### src/rtl/tx_link_sequencer.sv
// Symbol-slot sequencer in front of the 8-bit transmitter input: electrical idle,
// TS1 training, payload forwarding with periodic SKP insertion, and an SKP drain on link-down.
//
// state     | meaning
// ELEC_IDLE | lane in electrical idle, waiting for linkEnable on a slot edge
// TRAIN     | sending TS_COUNT back-to-back TS1 ordered sets
// LINK      | forwarding payload / logical idle, inserting SKP sets
// DRAIN     | sending one closing SKP set before returning to electrical idle
module tx_link_sequencer #(
    parameter int SYM_DIV      = 10,
    parameter int TS_COUNT     = 4,
    parameter int SKP_INTERVAL = 16
) (
    input  logic       clk,
    input  logic       rst,
    input  logic       enb,
    input  logic       linkEnable,
    input  logic       payloadValid,
    input  logic [7:0] payloadData,
    output logic       payloadAck,
    output logic [7:0] txData,
    output logic       txK,
    output logic       txElecIdle,
    output logic       linkUp,
    output logic [1:0] state
);

    typedef enum logic [1:0] {
        ELEC_IDLE = 2'd0,
        TRAIN     = 2'd1,
        LINK      = 2'd2,
        DRAIN     = 2'd3
    } state_t;

    localparam int SW = (SYM_DIV > 1) ? $clog2(SYM_DIV) : 1;
    localparam int TW = (TS_COUNT > 1) ? $clog2(TS_COUNT) : 1;
    localparam int KW = $clog2(SKP_INTERVAL + 1);

    localparam logic [SW-1:0] SLOT_LAST = SW'(SYM_DIV - 1);
    localparam logic [TW-1:0] TS_LAST   = TW'(TS_COUNT - 1);
    localparam logic [KW-1:0] SKP_DUE   = KW'(SKP_INTERVAL);

    localparam logic [7:0] SYM_COM = 8'hBC;
    localparam logic [7:0] SYM_TS1 = 8'h4A;
    localparam logic [7:0] SYM_SKP = 8'h1C;
    localparam logic [7:0] SYM_IDL = 8'h00;

    state_t        st_q, st_d;
    logic [SW-1:0] slot_q;
    logic [TW-1:0] ts_q, ts_d;
    logic [3:0]    idx_q, idx_d;
    logic [KW-1:0] skp_q, skp_d;
    logic          skp_act_q, skp_act_d;
    logic [7:0]    data_q, data_d;
    logic          k_q, k_d;
    logic          ei_q, ei_d;
    logic          ack_d;
    logic          slot_edge;

    assign slot_edge = enb && (slot_q == SLOT_LAST);

    // idx_q is the position of the symbol currently on the wire within its ordered set
    always_comb begin
        st_d      = st_q;
        ts_d      = ts_q;
        idx_d     = idx_q;
        skp_d     = skp_q;
        skp_act_d = skp_act_q;
        data_d    = data_q;
        k_d       = k_q;
        ei_d      = ei_q;
        ack_d     = 1'b0;
        if (slot_edge) begin
            case (st_q)
                ELEC_IDLE: begin
                    data_d = SYM_IDL;
                    k_d    = 1'b0;
                    ei_d   = 1'b1;
                    if (linkEnable) begin
                        st_d   = TRAIN;
                        ts_d   = '0;
                        idx_d  = '0;
                        data_d = SYM_COM;
                        k_d    = 1'b1;
                        ei_d   = 1'b0;
                    end
                end
                TRAIN: begin
                    ei_d = 1'b0;
                    if (idx_q != 4'd15) begin
                        idx_d  = idx_q + 4'd1;
                        data_d = SYM_TS1;
                        k_d    = 1'b0;
                    end else if (!linkEnable) begin
                        st_d   = ELEC_IDLE;
                        idx_d  = '0;
                        data_d = SYM_IDL;
                        k_d    = 1'b0;
                        ei_d   = 1'b1;
                    end else if (ts_q == TS_LAST) begin
                        // first LINK slot is logical idle and counts toward the SKP interval
                        st_d      = LINK;
                        idx_d     = '0;
                        skp_d     = KW'(1);
                        skp_act_d = 1'b0;
                        data_d    = SYM_IDL;
                        k_d       = 1'b0;
                    end else begin
                        ts_d   = ts_q + TW'(1);
                        idx_d  = '0;
                        data_d = SYM_COM;
                        k_d    = 1'b1;
                    end
                end
                LINK: begin
                    ei_d = 1'b0;
                    if (skp_act_q && (idx_q != 4'd3)) begin
                        idx_d  = idx_q + 4'd1;
                        data_d = SYM_SKP;
                        k_d    = 1'b1;
                    end else if (!linkEnable) begin
                        st_d      = DRAIN;
                        idx_d     = '0;
                        skp_act_d = 1'b1;
                        skp_d     = '0;
                        data_d    = SYM_COM;
                        k_d       = 1'b1;
                    end else if (skp_q == SKP_DUE) begin
                        idx_d     = '0;
                        skp_act_d = 1'b1;
                        skp_d     = '0;
                        data_d    = SYM_COM;
                        k_d       = 1'b1;
                    end else begin
                        skp_act_d = 1'b0;
                        skp_d     = skp_q + KW'(1);
                        k_d       = 1'b0;
                        if (payloadValid) begin
                            data_d = payloadData;
                            ack_d  = 1'b1;
                        end else begin
                            data_d = SYM_IDL;
                        end
                    end
                end
                DRAIN: begin
                    if (idx_q != 4'd3) begin
                        idx_d  = idx_q + 4'd1;
                        data_d = SYM_SKP;
                        k_d    = 1'b1;
                        ei_d   = 1'b0;
                    end else begin
                        st_d      = ELEC_IDLE;
                        idx_d     = '0;
                        skp_act_d = 1'b0;
                        skp_d     = '0;
                        data_d    = SYM_IDL;
                        k_d       = 1'b0;
                        ei_d      = 1'b1;
                    end
                end
                default: st_d = ELEC_IDLE;
            endcase
        end
    end

    always_ff @(posedge clk) begin
        if (rst) begin
            st_q      <= ELEC_IDLE;
            slot_q    <= '0;
            ts_q      <= '0;
            idx_q     <= '0;
            skp_q     <= '0;
            skp_act_q <= 1'b0;
            data_q    <= SYM_IDL;
            k_q       <= 1'b0;
            ei_q      <= 1'b1;
        end else if (enb) begin
            slot_q    <= slot_edge ? '0 : slot_q + SW'(1);
            st_q      <= st_d;
            ts_q      <= ts_d;
            idx_q     <= idx_d;
            skp_q     <= skp_d;
            skp_act_q <= skp_act_d;
            data_q    <= data_d;
            k_q       <= k_d;
            ei_q      <= ei_d;
        end
    end

    // ack marks the cycle whose closing edge captures payloadData
    assign payloadAck = ack_d && !rst;
    assign txData     = data_q;
    assign txK        = k_q;
    assign txElecIdle = ei_q;
    assign linkUp     = (st_q == LINK);
    assign state      = st_q;

endmodule

### config.mk
export PLATFORM = asap7
export DESIGN_NAME = tx_link_sequencer
export DESIGN_NICKNAME = d
export VERILOG_FILES = /design/src/rtl/tx_link_sequencer.sv
export SDC_FILE = /design/constraint.sdc
export NUM_CORES = 1
export LEC_CHECK = 0
export BUFFER_PORTS_ARGS = -buffer_cell BUFx2_ASAP7_75t_R
export CORE_MARGIN = 0.5
export CORE_UTILIZATION = 58
export CORNER = TC
export CTS_CLUSTER_DIAMETER = 10
export DETAILED_ROUTE_END_ITERATION = 8
export GPL_TIMING_DRIVEN = 0
export PLACE_DENSITY = 0.93
export SETUP_SLACK_MARGIN = 20.0
export SYNTH_ARGS = -nofsm -noshare
export SYNTH_HDL_FRONTEND = slang
export SYNTH_SLANG_ARGS = --single-unit
### constraint.sdc
# times in ps, capacitances in fF
create_clock -name clk -period 380 [get_ports clk]
set_input_delay 76 -clock clk [delete_from_list [all_inputs] [get_ports clk]]
set_output_delay 76 -clock clk [all_outputs]
set_load 1 [all_outputs]
==> results of run 1 <==
[cells by family after synthesis]
logic type | count (synthesis)
simple gates | 80
buf+inv | 39
flops | 28
compound gates | 63
xor+xnor | 1
[cell usage after synthesis (3+ instances only)]
library cell  instances
AND2x2               11
AND3x1               12
AND4x1                8
AO21x1               11
AOI21x1               7
AOI221x1              3
BUFx2                 8
DFFHQNx1             28
INVx1                28
NAND2x1              12
NOR2x1                9
OA211x2               6
OA21x2               15
OA22x2                3
OAI21x1               5
OAI22x1               3
OR2x2                 6
OR3x1                 9
OR4x1                 4
OR5x1                 3
[worst paths after layout]
| path | endpoint | slack (ps) | depth (start not counted) |
|---|---|---|---|
| min | slot_q[0]$_SDFFE_PP0P_ | 49 | 3 |
| max reg2reg | skp_q[1]$_SDFFE_PP0P_ | 53 | 6 |
| min reg2reg | skp_q[4]$_SDFFE_PP0P_ | 52 | 1 |
| max | payloadAck | 25 | 5 |
[worst max-delay path: cells and delay by family (launching register included)]
family	cells	cell delay, ps
buffers and inverters	3	82
and+or+nand+nor	2	81
DFF	1	63
[routing by layer]
metal  vias to the layer above  global-route usage [%]  share of wire, %
M7                           -                       0                 0
M6                           0                       0                 0
M4                          19                    1.58               8.5
M2                        1100                    23.4                36
M3                         128                    23.3                52
M5                           0                    3.85               3.0
M1                         828                       -                 -
[layout make-up]
type	count	share of cell area [%]
plain buffers	10	2.93
clock buffers	3	0.721
inverters	29	4.23
multi-input cells	144	51.7
flip-flops and latches	28	27.0
well taps	48	4.61
repair buffers	35	8.84
[per-stage QoR]
stage	area (um^2)	power, mW	util (%)
2_1_floorplan	25.9	0.0989	-
3_3_place_gp	29.2	0.103	67.9
3_5_place_dp	29.2	0.103	67.9
4_1_cts	30.1	0.133	69.9
5_1_grt	30.3	0.135	70.5
6_report	30.3	0.133	70.5
[repair_timing]
action / 4_1_cts / 5_1_grt
pin swaps: 1 / 0
setup buffers: 6 / 3
hold endpoints to repair: 0 / 0
gates resized for setup: 5 / 0
setup endpoints to repair: 1 / 1
[flip-flops by register name (all words and copies together), names as in the netlist]
name / count
txData: 8
skp_q: 5
idx_q: 4
slot_q: 4
state: 2
ts_q: 2
skp_act_q: 1
txElecIdle: 1
txK: 1
[where the power goes]
part	switching (mW)	total [mW]	internal (mW)	leakage, nW
sequential	0.000549	0.0875	0.0869	6.18
combinational	0.00645	0.0117	0.00525	23.6
clock	0.0256	0.0340	0.00833	0.205
==> key figures, run 1 <==
Outcome
  • Status: complete, no violations

Critical path
  • Worst-path cell chain: INVx1 > AND5x1 > BUFx2 > AND3x1 > BUFx2
  • Critical Path Source Type: register
  • Critical path type: register to output pin
  • Critical Path End Type: output pin
  • CP startpoint: slot_q[3]$_SDFFE_PP0P_
  • RR Startpoint: idx_q[1]$_SDFFE_PP0P_
  • Most frequent CP cell: BUFx2
  • Worst path max stage delay: roughly 63 ps
  • Crit path max fanout: 10
  • Req. time, crit path: between 300 and 400 ps
  • Slowest-stage cell, CP: DFFHQNx1
  • Data arrival, critical path: approximately 280 ps

Drt
  • Total wire length: between 400 and 500 um
  • Via count: about 2100
  • WL per Instance: approximately 1.7 um
  • Vias per Instance: 6.99
  • # DRC: 0
  • Routed M3 length: 255 um
  • M4 wire len: approximately 42 um
  • M2 wire length: roughly 180 um
  • DRT Pass-1 Iters: 2
  • Remaining antenna violation count after routing: 0
  • Iteration-0 DRC Markers: 37

Placed design
  • Post-DP HPWL: about 370 um
  • PortBufs: 26
  • DP Worst Slack: roughly 54 ps
  • GP Congestion: between 0.5 and 0.6
  • Cell count after placement: ~290

Yosys
  • Adder-cell share of the synthesized area: 0%
  • Post-synth ARST share: 0%
  • Combinational family with the most area after synthesis: compound AO/OA/AOI/OAI gates
  • Post-synthesis xor/xnor area fraction: 0.619%
  • Syn Inst Count: roughly 210
  • Mapped cell area: between 20 and 30 um^2
  • Leading area contributor after synthesis: DFFHQNx1
  • Post-synthesis simple-gate area fraction: 29.2%
  • Seq/Total Area, Yosys: a little under a third
  • Syn Nets: 224
  • Synthesized area per cell: approximately 0.12 um^2
  • Synth top area share: a little under a third
  • Synth Flop Type: DFFHQNx1
  • Synth top area cells: DFFHQNx1 31%, OA21x2 5.9%, INVx1 4.7%, AND3x1 4.0%, NAND2x1 4.0%
  • Compound-Gate Fraction of Synth Area: a little under a third
  • FF+latch count, synth: 28
  • Synth warn: 1
  • Yosys cell types: 34

Floorplan
  • Chip height: ~7.7 um
  • Die area: around 59 um^2
  • Die width: around 7.7 um
  • Core area: roughly 43 um^2
  • Initial Util: 60.2%
  • Rows: 24
  • I/O pin count: 27

Timing
  • Clock Skew: between 4 and 5 ps
  • Max-slew violations: 0
  • Final min period: about 350 ps
  • Hold slack: between 40 and 50 ps
  • Relative slew slack: between 70% and 80%
  • Setup violators final: 0
  • Final worst setup slack: approximately 25 ps
  • Setup TNS: 0 ps
  • Tcrit/Tclk final: 93.3%
  • RSZ-0062 raised after global routing: no
  • Worst Max-Slew Pin Slew: around 88 ps
  • Final Hold Violating Endpoints: 0
  • Fmax: approximately 2800 MHz

Cells and area
  • Layout cell share with drive strength beyond 1: between 40% and 50%
  • Most common cell after layout, fill and taps aside: BUFx2
  • Area occupied by multi-input gates: ~16 um^2
  • Most frequent cells in the layout: 36 x BUFx2, 28 x INVx1, 27 x DFFHQNx1
  • Synth-to-Final Area Change: 17.0%
  • Layout Nets: between 200 and 300
  • N_diodes: 0
  • Final cell count without fillers: a little under 300
  • Filler cells: between 200 and 250
  • FF+latch area: ~8.2 um^2

Global routing
  • First-pass GRT wire length: between 700 and 800 um
  • Gr ovfl total: 0
  • GRT Util Overall: between 10% and 20%
  • Number of global-route vias before repair: ~1900
  • Largest net degree at the start of global routing: 15

Run
  • Max-Cap Viols: 0

Clock tree
  • CTS Hold Buffers Added: 0
  • Worst-Skew Late Latency: around 52 ps
  • Clock Path Buffers: 2
  • Clock root buffer: BUFx2
  • CTS Buf Count: 3
  • CTS tree: done
  • Htree depth: 1
  • Sink Count: 28
  • Worst-path clk slew: ~45 ps

Hold path
  • Hold Path Class: input pin to register
  • Origin of the worst min-delay path: enb

Pwr
  • P_leak: approximately 30 nW
  • Power per standard cell area: around 4400 nW/um^2
  • Maximum vdd ir drop: approximately 1300 uV
(Power assumes the default switching activity.)
==> run 2, diff against run 1 <==
CAP_MARGIN = 20   (was not set)
CTS_BUF_LIST = BUFx16f_ASAP7_75t_R   (was not set)
==> key figures, run 2 (same netlist as run 1, synthesis figures left out) <==
Timing
  • Worst Max-Slew Pin Slew: 86.7 ps (was 88.5 ps)
  • Tcrit/Tclk final: 93.7% (was 93.3%)
  • Final min period: 356 ps (was 355 ps)
  • Setup violators final: 0 (unchanged)
  • Clock Skew: 2.34 ps (was 4.95 ps)
  • Final Hold Violating Endpoints: 0 (unchanged)
  • Relative slew slack: 72.9% (was 72.3%)
  • Setup TNS: 0 ps (unchanged)
  • RSZ-0062 raised after global routing: no (unchanged)
  • Fmax: 2810 MHz (was 2820 MHz)
  • Max-slew violations: 0 (unchanged)

Hold path
  • Origin of the worst min-delay path: skp_q[4]$_SDFFE_PP0P_ (was enb)
  • Hold Path Class: register to register (was input pin to register)

Clock tree
  • CTS tree: done (unchanged)
  • Clock root buffer: BUFx16f (was BUFx2)
  • Sink Count: 28 (unchanged)
  • Htree depth: 1 (unchanged)
  • Clock Path Buffers: 2 (unchanged)
  • Worst-Skew Late Latency: 38 ps (was 52 ps)
  • Worst-path clk slew: 13 ps (was 45 ps)
  • CTS Buf Count: 3 (unchanged)

Critical path
  • Worst-path cell chain: NOR2x2 > AO21x1 > BUFx2 > AND4x1 > AND3x1 > BUFx2 (was INVx1 > AND5x1 > BUFx2 > AND3x1 > BUFx2)
  • Reg2reg end: skp_q[1]$_SDFFE_PP0P_ (unchanged)
  • Worst path max stage delay: 74 ps (was 63 ps)
  • Crit path depth: 6 (was 5)
  • R2R depth: 6 (unchanged)
  • Data arrival, critical path: 280 ps (was 279 ps)
  • CP startpoint: idx_q[1]$_SDFFE_PP0P_ (was slot_q[3]$_SDFFE_PP0P_)
  • Critical path type: register to output pin (unchanged)
  • Worst path buffer plus inverter count: 2 (was 3)
  • Crit path max fanout: 6 (was 10)
  • R2R setup slack: 55 ps (was 53 ps)
  • Most frequent CP cell: BUFx2 (unchanged)
  • RR Startpoint: idx_q[1]$_SDFFE_PP0P_ (unchanged)
  • Critical Path Source Type: register (unchanged)
  • Slowest-stage cell, CP: DFFHQNx2 (was DFFHQNx1)
  • Critical Path End Type: output pin (unchanged)
  • Top delay family on crit path: simple AND/OR/NAND/NOR gates (was buffers and inverters)
  • Critical Path Sink: payloadAck (unchanged)
  • Req. time, crit path: 304 ps (about the same)

Cells and area
  • Most common cell after layout, fill and taps aside: BUFx2 (unchanged)
  • Most frequent cells in the layout: 34 x BUFx2, 28 x INVx1, 27 x DFFHQNx1 (was 36 x BUFx2, 28 x INVx1, 27 x DFFHQNx1)
  • Filler cells: 211 (was 220)
  • Final core occ: 70.9% (was 70.5%)
  • Synth-to-Final Area Change: 17.7% (was 17.0%)
  • N_diodes: 0 (unchanged)
  • Largest register FFs: 8 (unchanged)
  • Layout Nets: 258 (was 264)
  • Layout cell share with drive strength beyond 1: 39.1% (was 41.4%)

Drt
  • Vias per Instance: 7.04 (was 6.99)
  • Iteration-0 DRC Markers: 43 (was 37)
  • # DRC: 0 (unchanged)
  • Via count: 2048 (was 2075)
  • Remaining antenna violation count after routing: 0 (unchanged)
  • DRT Pass-1 Iters: 2 (unchanged)
  • WL per Instance: 1.70 um (was 1.66 um)
  • Total wire length: 494 um (unchanged)

Run
  • Max-Cap Viols: 0 (unchanged)

Pwr
  • P_leak: 30.0 nW (about the same)
  • Power per standard cell area: 6070 nW/um^2 (was 4390 nW/um^2)
  • Maximum vdd ir drop: 2300 uV (was 1330 uV)

Placed design
  • GP Congestion: 0.506 (unchanged)
  • Post-DP HPWL: 366 um (unchanged)
  • PortBufs: 26 (unchanged)

Floorplan
  • Initial Util: 60.2% (unchanged)
  • Die width: 7.69 um (unchanged)
  • Rows: 24 (unchanged)
  • I/O pin count: 27 (unchanged)
  • Core area: 43.0 um^2 (unchanged)
  • Die area: 59.1 um^2 (unchanged)
  • Chip height: 7.69 um (unchanged)

Global routing
  • Gr ovfl total: 0 (unchanged)
  • Largest net degree at the start of global routing: 15 (unchanged)
  • GRT Util Overall: 10.8% (about the same)
  • Number of global-route vias before repair: 1856 (was 1876)
  • First-pass GRT wire length: 798 um (unchanged)

Outcome
  • Status: complete, no violations (unchanged)
[run 2: cell type report]
cell class / instances / area [um^2] / area share [%]
clock buffer: 3 / 0.962 / 3.15
timing repair buffer: 29 / 2.16 / 7.07
sequential: 28 / 8.18 / 26.8
buffer: 10 / 0.875 / 2.87
inverter: 29 / 1.28 / 4.20
multi-input combinational: 144 / 15.7 / 51.3
tap: 48 / 1.40 / 4.59
[run 2: per-stage QoR]
stage               instance area [um^2]  setup WS, ps  power (mW)  hold WS [ps]  cells
detailed placement                  29.2          53.7       0.103          53.1    285
CTS                                 30.3          20.4       0.185          53.3    288
floorplan                           25.9          91.8      0.0989          50.3    211
global route                        30.5          20.7       0.188          55.7    291
global placement                    29.2          55.9       0.103          52.0    285
finish                              30.5          24.0       0.185          53.6    291
[run 2: per-layer routing]
layer | vias up | GRT usage (%) | routed length (um) | share of wire [%]
M3 | 135 | 22.2 | 253 | 51
M6 | 0 | 0 | 0 | 0
M4 | 21 | 1.73 | 45 | 9.1
M5 | 0 | 3.40 | 14 | 2.8
M7 | - | 0 | 0 | 0
M1 | 816 | - | - | -
M2 | 1076 | 24.4 | 180 | 36
[run 2: repair_timing]
action,CTS,global route
hold buffers,0,0
gates resized for setup,2,0
endpoints found under the setup margin,1,1
endpoints found under the hold margin,0,0
pin swaps,0,0
setup buffers,0,3
[run 2: report_power, final]
| part | leakage, nW | switching, mW | internal, mW |
|---|---|---|---|
| combinational | 22.3 | 0.00621 | 0.00496 |
| sequential | 6.18 | 0.000701 | 0.0887 |
| clock | 1.53 | 0.0299 | 0.0549 |
[run 2: how the worst min path moves through the flow]
stage | endpoint | slack, ps | depth (start not counted)
2_1_floorplan | skp_q[4]$_SDFFE_PP0P_ | 50 | 1
3_3_place_gp | skp_q[4]$_SDFFE_PP0P_ | 52 | 1
3_5_place_dp | skp_q[4]$_SDFFE_PP0P_ | 53 | 1
4_1_cts | skp_q[4]$_SDFFE_PP0P_ | 53 | 1
5_1_grt | skp_q[4]$_SDFFE_PP0P_ | 56 | 1
6_report | skp_q[4]$_SDFFE_PP0P_ | 54 | 1
==> run 3, diff against run 2 <==
CORE_ASPECT_RATIO = 1.4   (was not set)
==> key figures, run 3 (same netlist as run 1, synthesis figures left out) <==
Cells and area
  • Largest register FFs: 8 (unchanged)
  • N_diodes: 0 (unchanged)
  • Filler cells: 257 (was 211)
  • Layout Nets: 257 (was 258)
  • Synth-to-Final Area Change: 18.5% (was 17.7%)
  • Most frequent cells in the layout: 34 x BUFx2, 28 x INVx1, 28 x DFFHQNx1 (was 34 x BUFx2, 28 x INVx1, 27 x DFFHQNx1)
  • Area occupied by multi-input gates: 15.7 um^2 (about the same)
  • Most common cell after layout, fill and taps aside: BUFx2 (unchanged)
  • Layout cell share with drive strength beyond 1: 38.8% (was 39.1%)
  • Post-route cell area: 30.7 um^2 (was 30.5 um^2)
  • FF+latch area: 8.16 um^2 (was 8.18 um^2)

Timing
  • Final min period: 356 ps (about the same)
  • Final Hold Violating Endpoints: 0 (unchanged)
  • Relative slew slack: 72.9% (about the same)
  • RSZ-0062 raised after global routing: no (unchanged)
  • Worst Max-Slew Pin Slew: 86.9 ps (was 86.7 ps)
  • Setup TNS: 0 ps (unchanged)
  • Clock Skew: 3.09 ps (was 2.34 ps)
  • Max-slew violations: 0 (unchanged)
  • Tcrit/Tclk final: 93.8% (was 93.7%)
  • Fmax: 2810 MHz (about the same)
  • Setup violators final: 0 (unchanged)

Critical path
  • R2R depth: 6 (unchanged)
  • Slowest-stage cell, CP: DFFHQNx1 (was DFFHQNx2)
  • RR Startpoint: idx_q[1]$_SDFFE_PP0P_ (unchanged)
  • Most frequent CP cell: AND3x1 (was BUFx2)
  • Top delay family on crit path: simple AND/OR/NAND/NOR gates (unchanged)
  • Reg2reg end: skp_q[1]$_SDFFE_PP0P_ (unchanged)
  • Critical Path Source Type: register (unchanged)
  • Req. time, crit path: 304 ps (about the same)
  • Worst path buffer plus inverter count: 2 (unchanged)
  • Worst-path cell chain: INVx2 > AND3x1 > AND4x2 > AND3x1 > BUFx2 (was NOR2x2 > AO21x1 > BUFx2 > AND4x1 > AND3x1 > BUFx2)
  • Critical Path End Type: output pin (unchanged)
  • Crit path max fanout: 9 (was 6)
  • R2R setup slack: 68 ps (was 55 ps)
  • Worst path max stage delay: 60 ps (was 74 ps)
  • Data arrival, critical path: 280 ps (about the same)
  • Critical path type: register to output pin (unchanged)

Floorplan
  • Rows: 29 (was 24)
  • Core area: 43.6 um^2 (was 43.0 um^2)
  • Die area: 59.3 um^2 (was 59.1 um^2)
  • I/O pin count: 27 (unchanged)
  • Die width: 6.65 um (was 7.69 um)
  • Initial Util: 59.5% (was 60.2%)
  • Chip height: 8.91 um (was 7.69 um)

Drt
  • DRT Pass-1 Iters: 3 (was 2)
  • Iteration-0 DRC Markers: 61 (was 43)
  • WL per Instance: 1.68 um (was 1.70 um)
  • DR top layer: M5 (unchanged)
  • Total wire length: 505 um (was 494 um)
  • Via count: 2046 (was 2048)
  • Routed M3 length: 282 um (was 253 um)
  • # DRC: 0 (unchanged)
  • M2 wire length: 171 um (was 180 um)
  • M4 wire len: 35 um (was 45 um)
  • Remaining antenna violation count after routing: 0 (unchanged)
  • Vias per Instance: 6.82 (was 7.04)

Clock tree
  • CTS Buf Count: 3 (unchanged)
  • Htree depth: 1 (unchanged)
  • Clock root buffer: BUFx16f (unchanged)
  • Worst-Skew Late Latency: 38 ps (about the same)
  • CTS tree: done (unchanged)
  • CTS Hold Buffers Added: 0 (unchanged)
  • Sink Count: 28 (unchanged)
  • Worst-path clk slew: 13 ps (about the same)
  • Clock Path Buffers: 2 (unchanged)

Pwr
  • Power per standard cell area: 6030 nW/um^2 (was 6070 nW/um^2)
  • P_leak: 29.8 nW (was 30.0 nW)
  • Overall Power: 0.185 mW (about the same)
  • Maximum vdd ir drop: 4730 uV (was 2300 uV)

Run
  • Max-Cap Viols: 0 (unchanged)

Placed design
  • Dpl cell area: 29.5 um^2 (was 29.2 um^2)
  • GP Congestion: 0.503 (was 0.506)
  • Post-DP HPWL: 382 um (was 366 um)
  • PortBufs: 26 (unchanged)

Outcome
  • Status: complete, no violations (unchanged)

Global routing
  • Gr ovfl total: 0 (unchanged)
  • Largest net degree at the start of global routing: 15 (unchanged)
  • GRT Util Overall: 11.1% (was 10.8%)
  • First-pass GRT wire length: 841 um (was 798 um)
  • Number of global-route vias before repair: 1994 (was 1856)

Hold path
  • Origin of the worst min-delay path: skp_q[4]$_SDFFE_PP0P_ (unchanged)
  • Hold endpoint: skp_q[4]$_SDFFE_PP0P_ (unchanged)
  • Hold path cells: 1 (unchanged)
  • Hold Path Class: register to register (unchanged)
[run 3: metal layers]
metal / GRT usage [%] / up-vias
M1: - / 814
M2: 22.5 / 1092
M3: 25.5 / 118
M4: 1.82 / 22
M5: 3.35 / 0
M6: 0 / 0
M7: 0 / -
[run 3: timing repair]
action / 4_1_cts / 5_1_grt
resized for setup: 1 / 1
setup buffers: 2 / 0
endpoints found under the setup margin: 1 / 1
[run 3: area by class of cell]
class                           count  share of cell area [%]
Timing Repair Buffer               28                    6.74
Tap cell                           58                    5.51
Multi-Input combinational cell    144                    51.0
Buffer                             10                    2.85
Clock buffer                        3                    3.13
Sequential cell                    28                    26.6
Inverter                           29                    4.18
[run 3: power breakdown]
part           total, mW  switching (mW)  leakage, nW  internal, mW
logic             0.0112         0.00623         22.2       0.00496
registers         0.0893        0.000685         6.13        0.0887
clock network     0.0847          0.0299         1.53        0.0549
[run 3: worst register-to-register path, delay by kind of cell (launching register included)]
kind / cells / stage delay [ps]
buffers and inverters: 1 / 31
and+or+nand+nor: 3 / 141
DFF: 1 / 62
AOI/OAI and AO/OA: 2 / 68
[run 3: worst max path at each step]
stage,startpoint,to,slack [ps],depth (start not counted)
after CTS,idx_q[0]$_SDFFE_PP0P_,payloadAck,23,7
final,state[1]$_SDFFE_PP0P_,payloadAck,24,5
after floorplan,idx_q[1]$_SDFFE_PP0P_,payloadAck,92,5
after detailed placement,enb,idx_q[2]$_SDFFE_PP0P_,54,7
after global placement,enb,idx_q[2]$_SDFFE_PP0P_,57,7
after global routing,state[1]$_SDFFE_PP0P_,payloadAck,21,5
[run 3: through the flow]
step           setup slack (ps)  cells  hold slack (ps)  utilization (%)
6_report                   23.5    300             52.6             70.5
5_1_grt                    20.9    300             53.7             70.5
4_1_cts                    22.9    300             52.9             70.4
3_5_place_dp               53.8    295             52.7             67.8
3_3_place_gp               56.6    295             51.8             67.8
2_1_floorplan              91.8    211             50.3                -
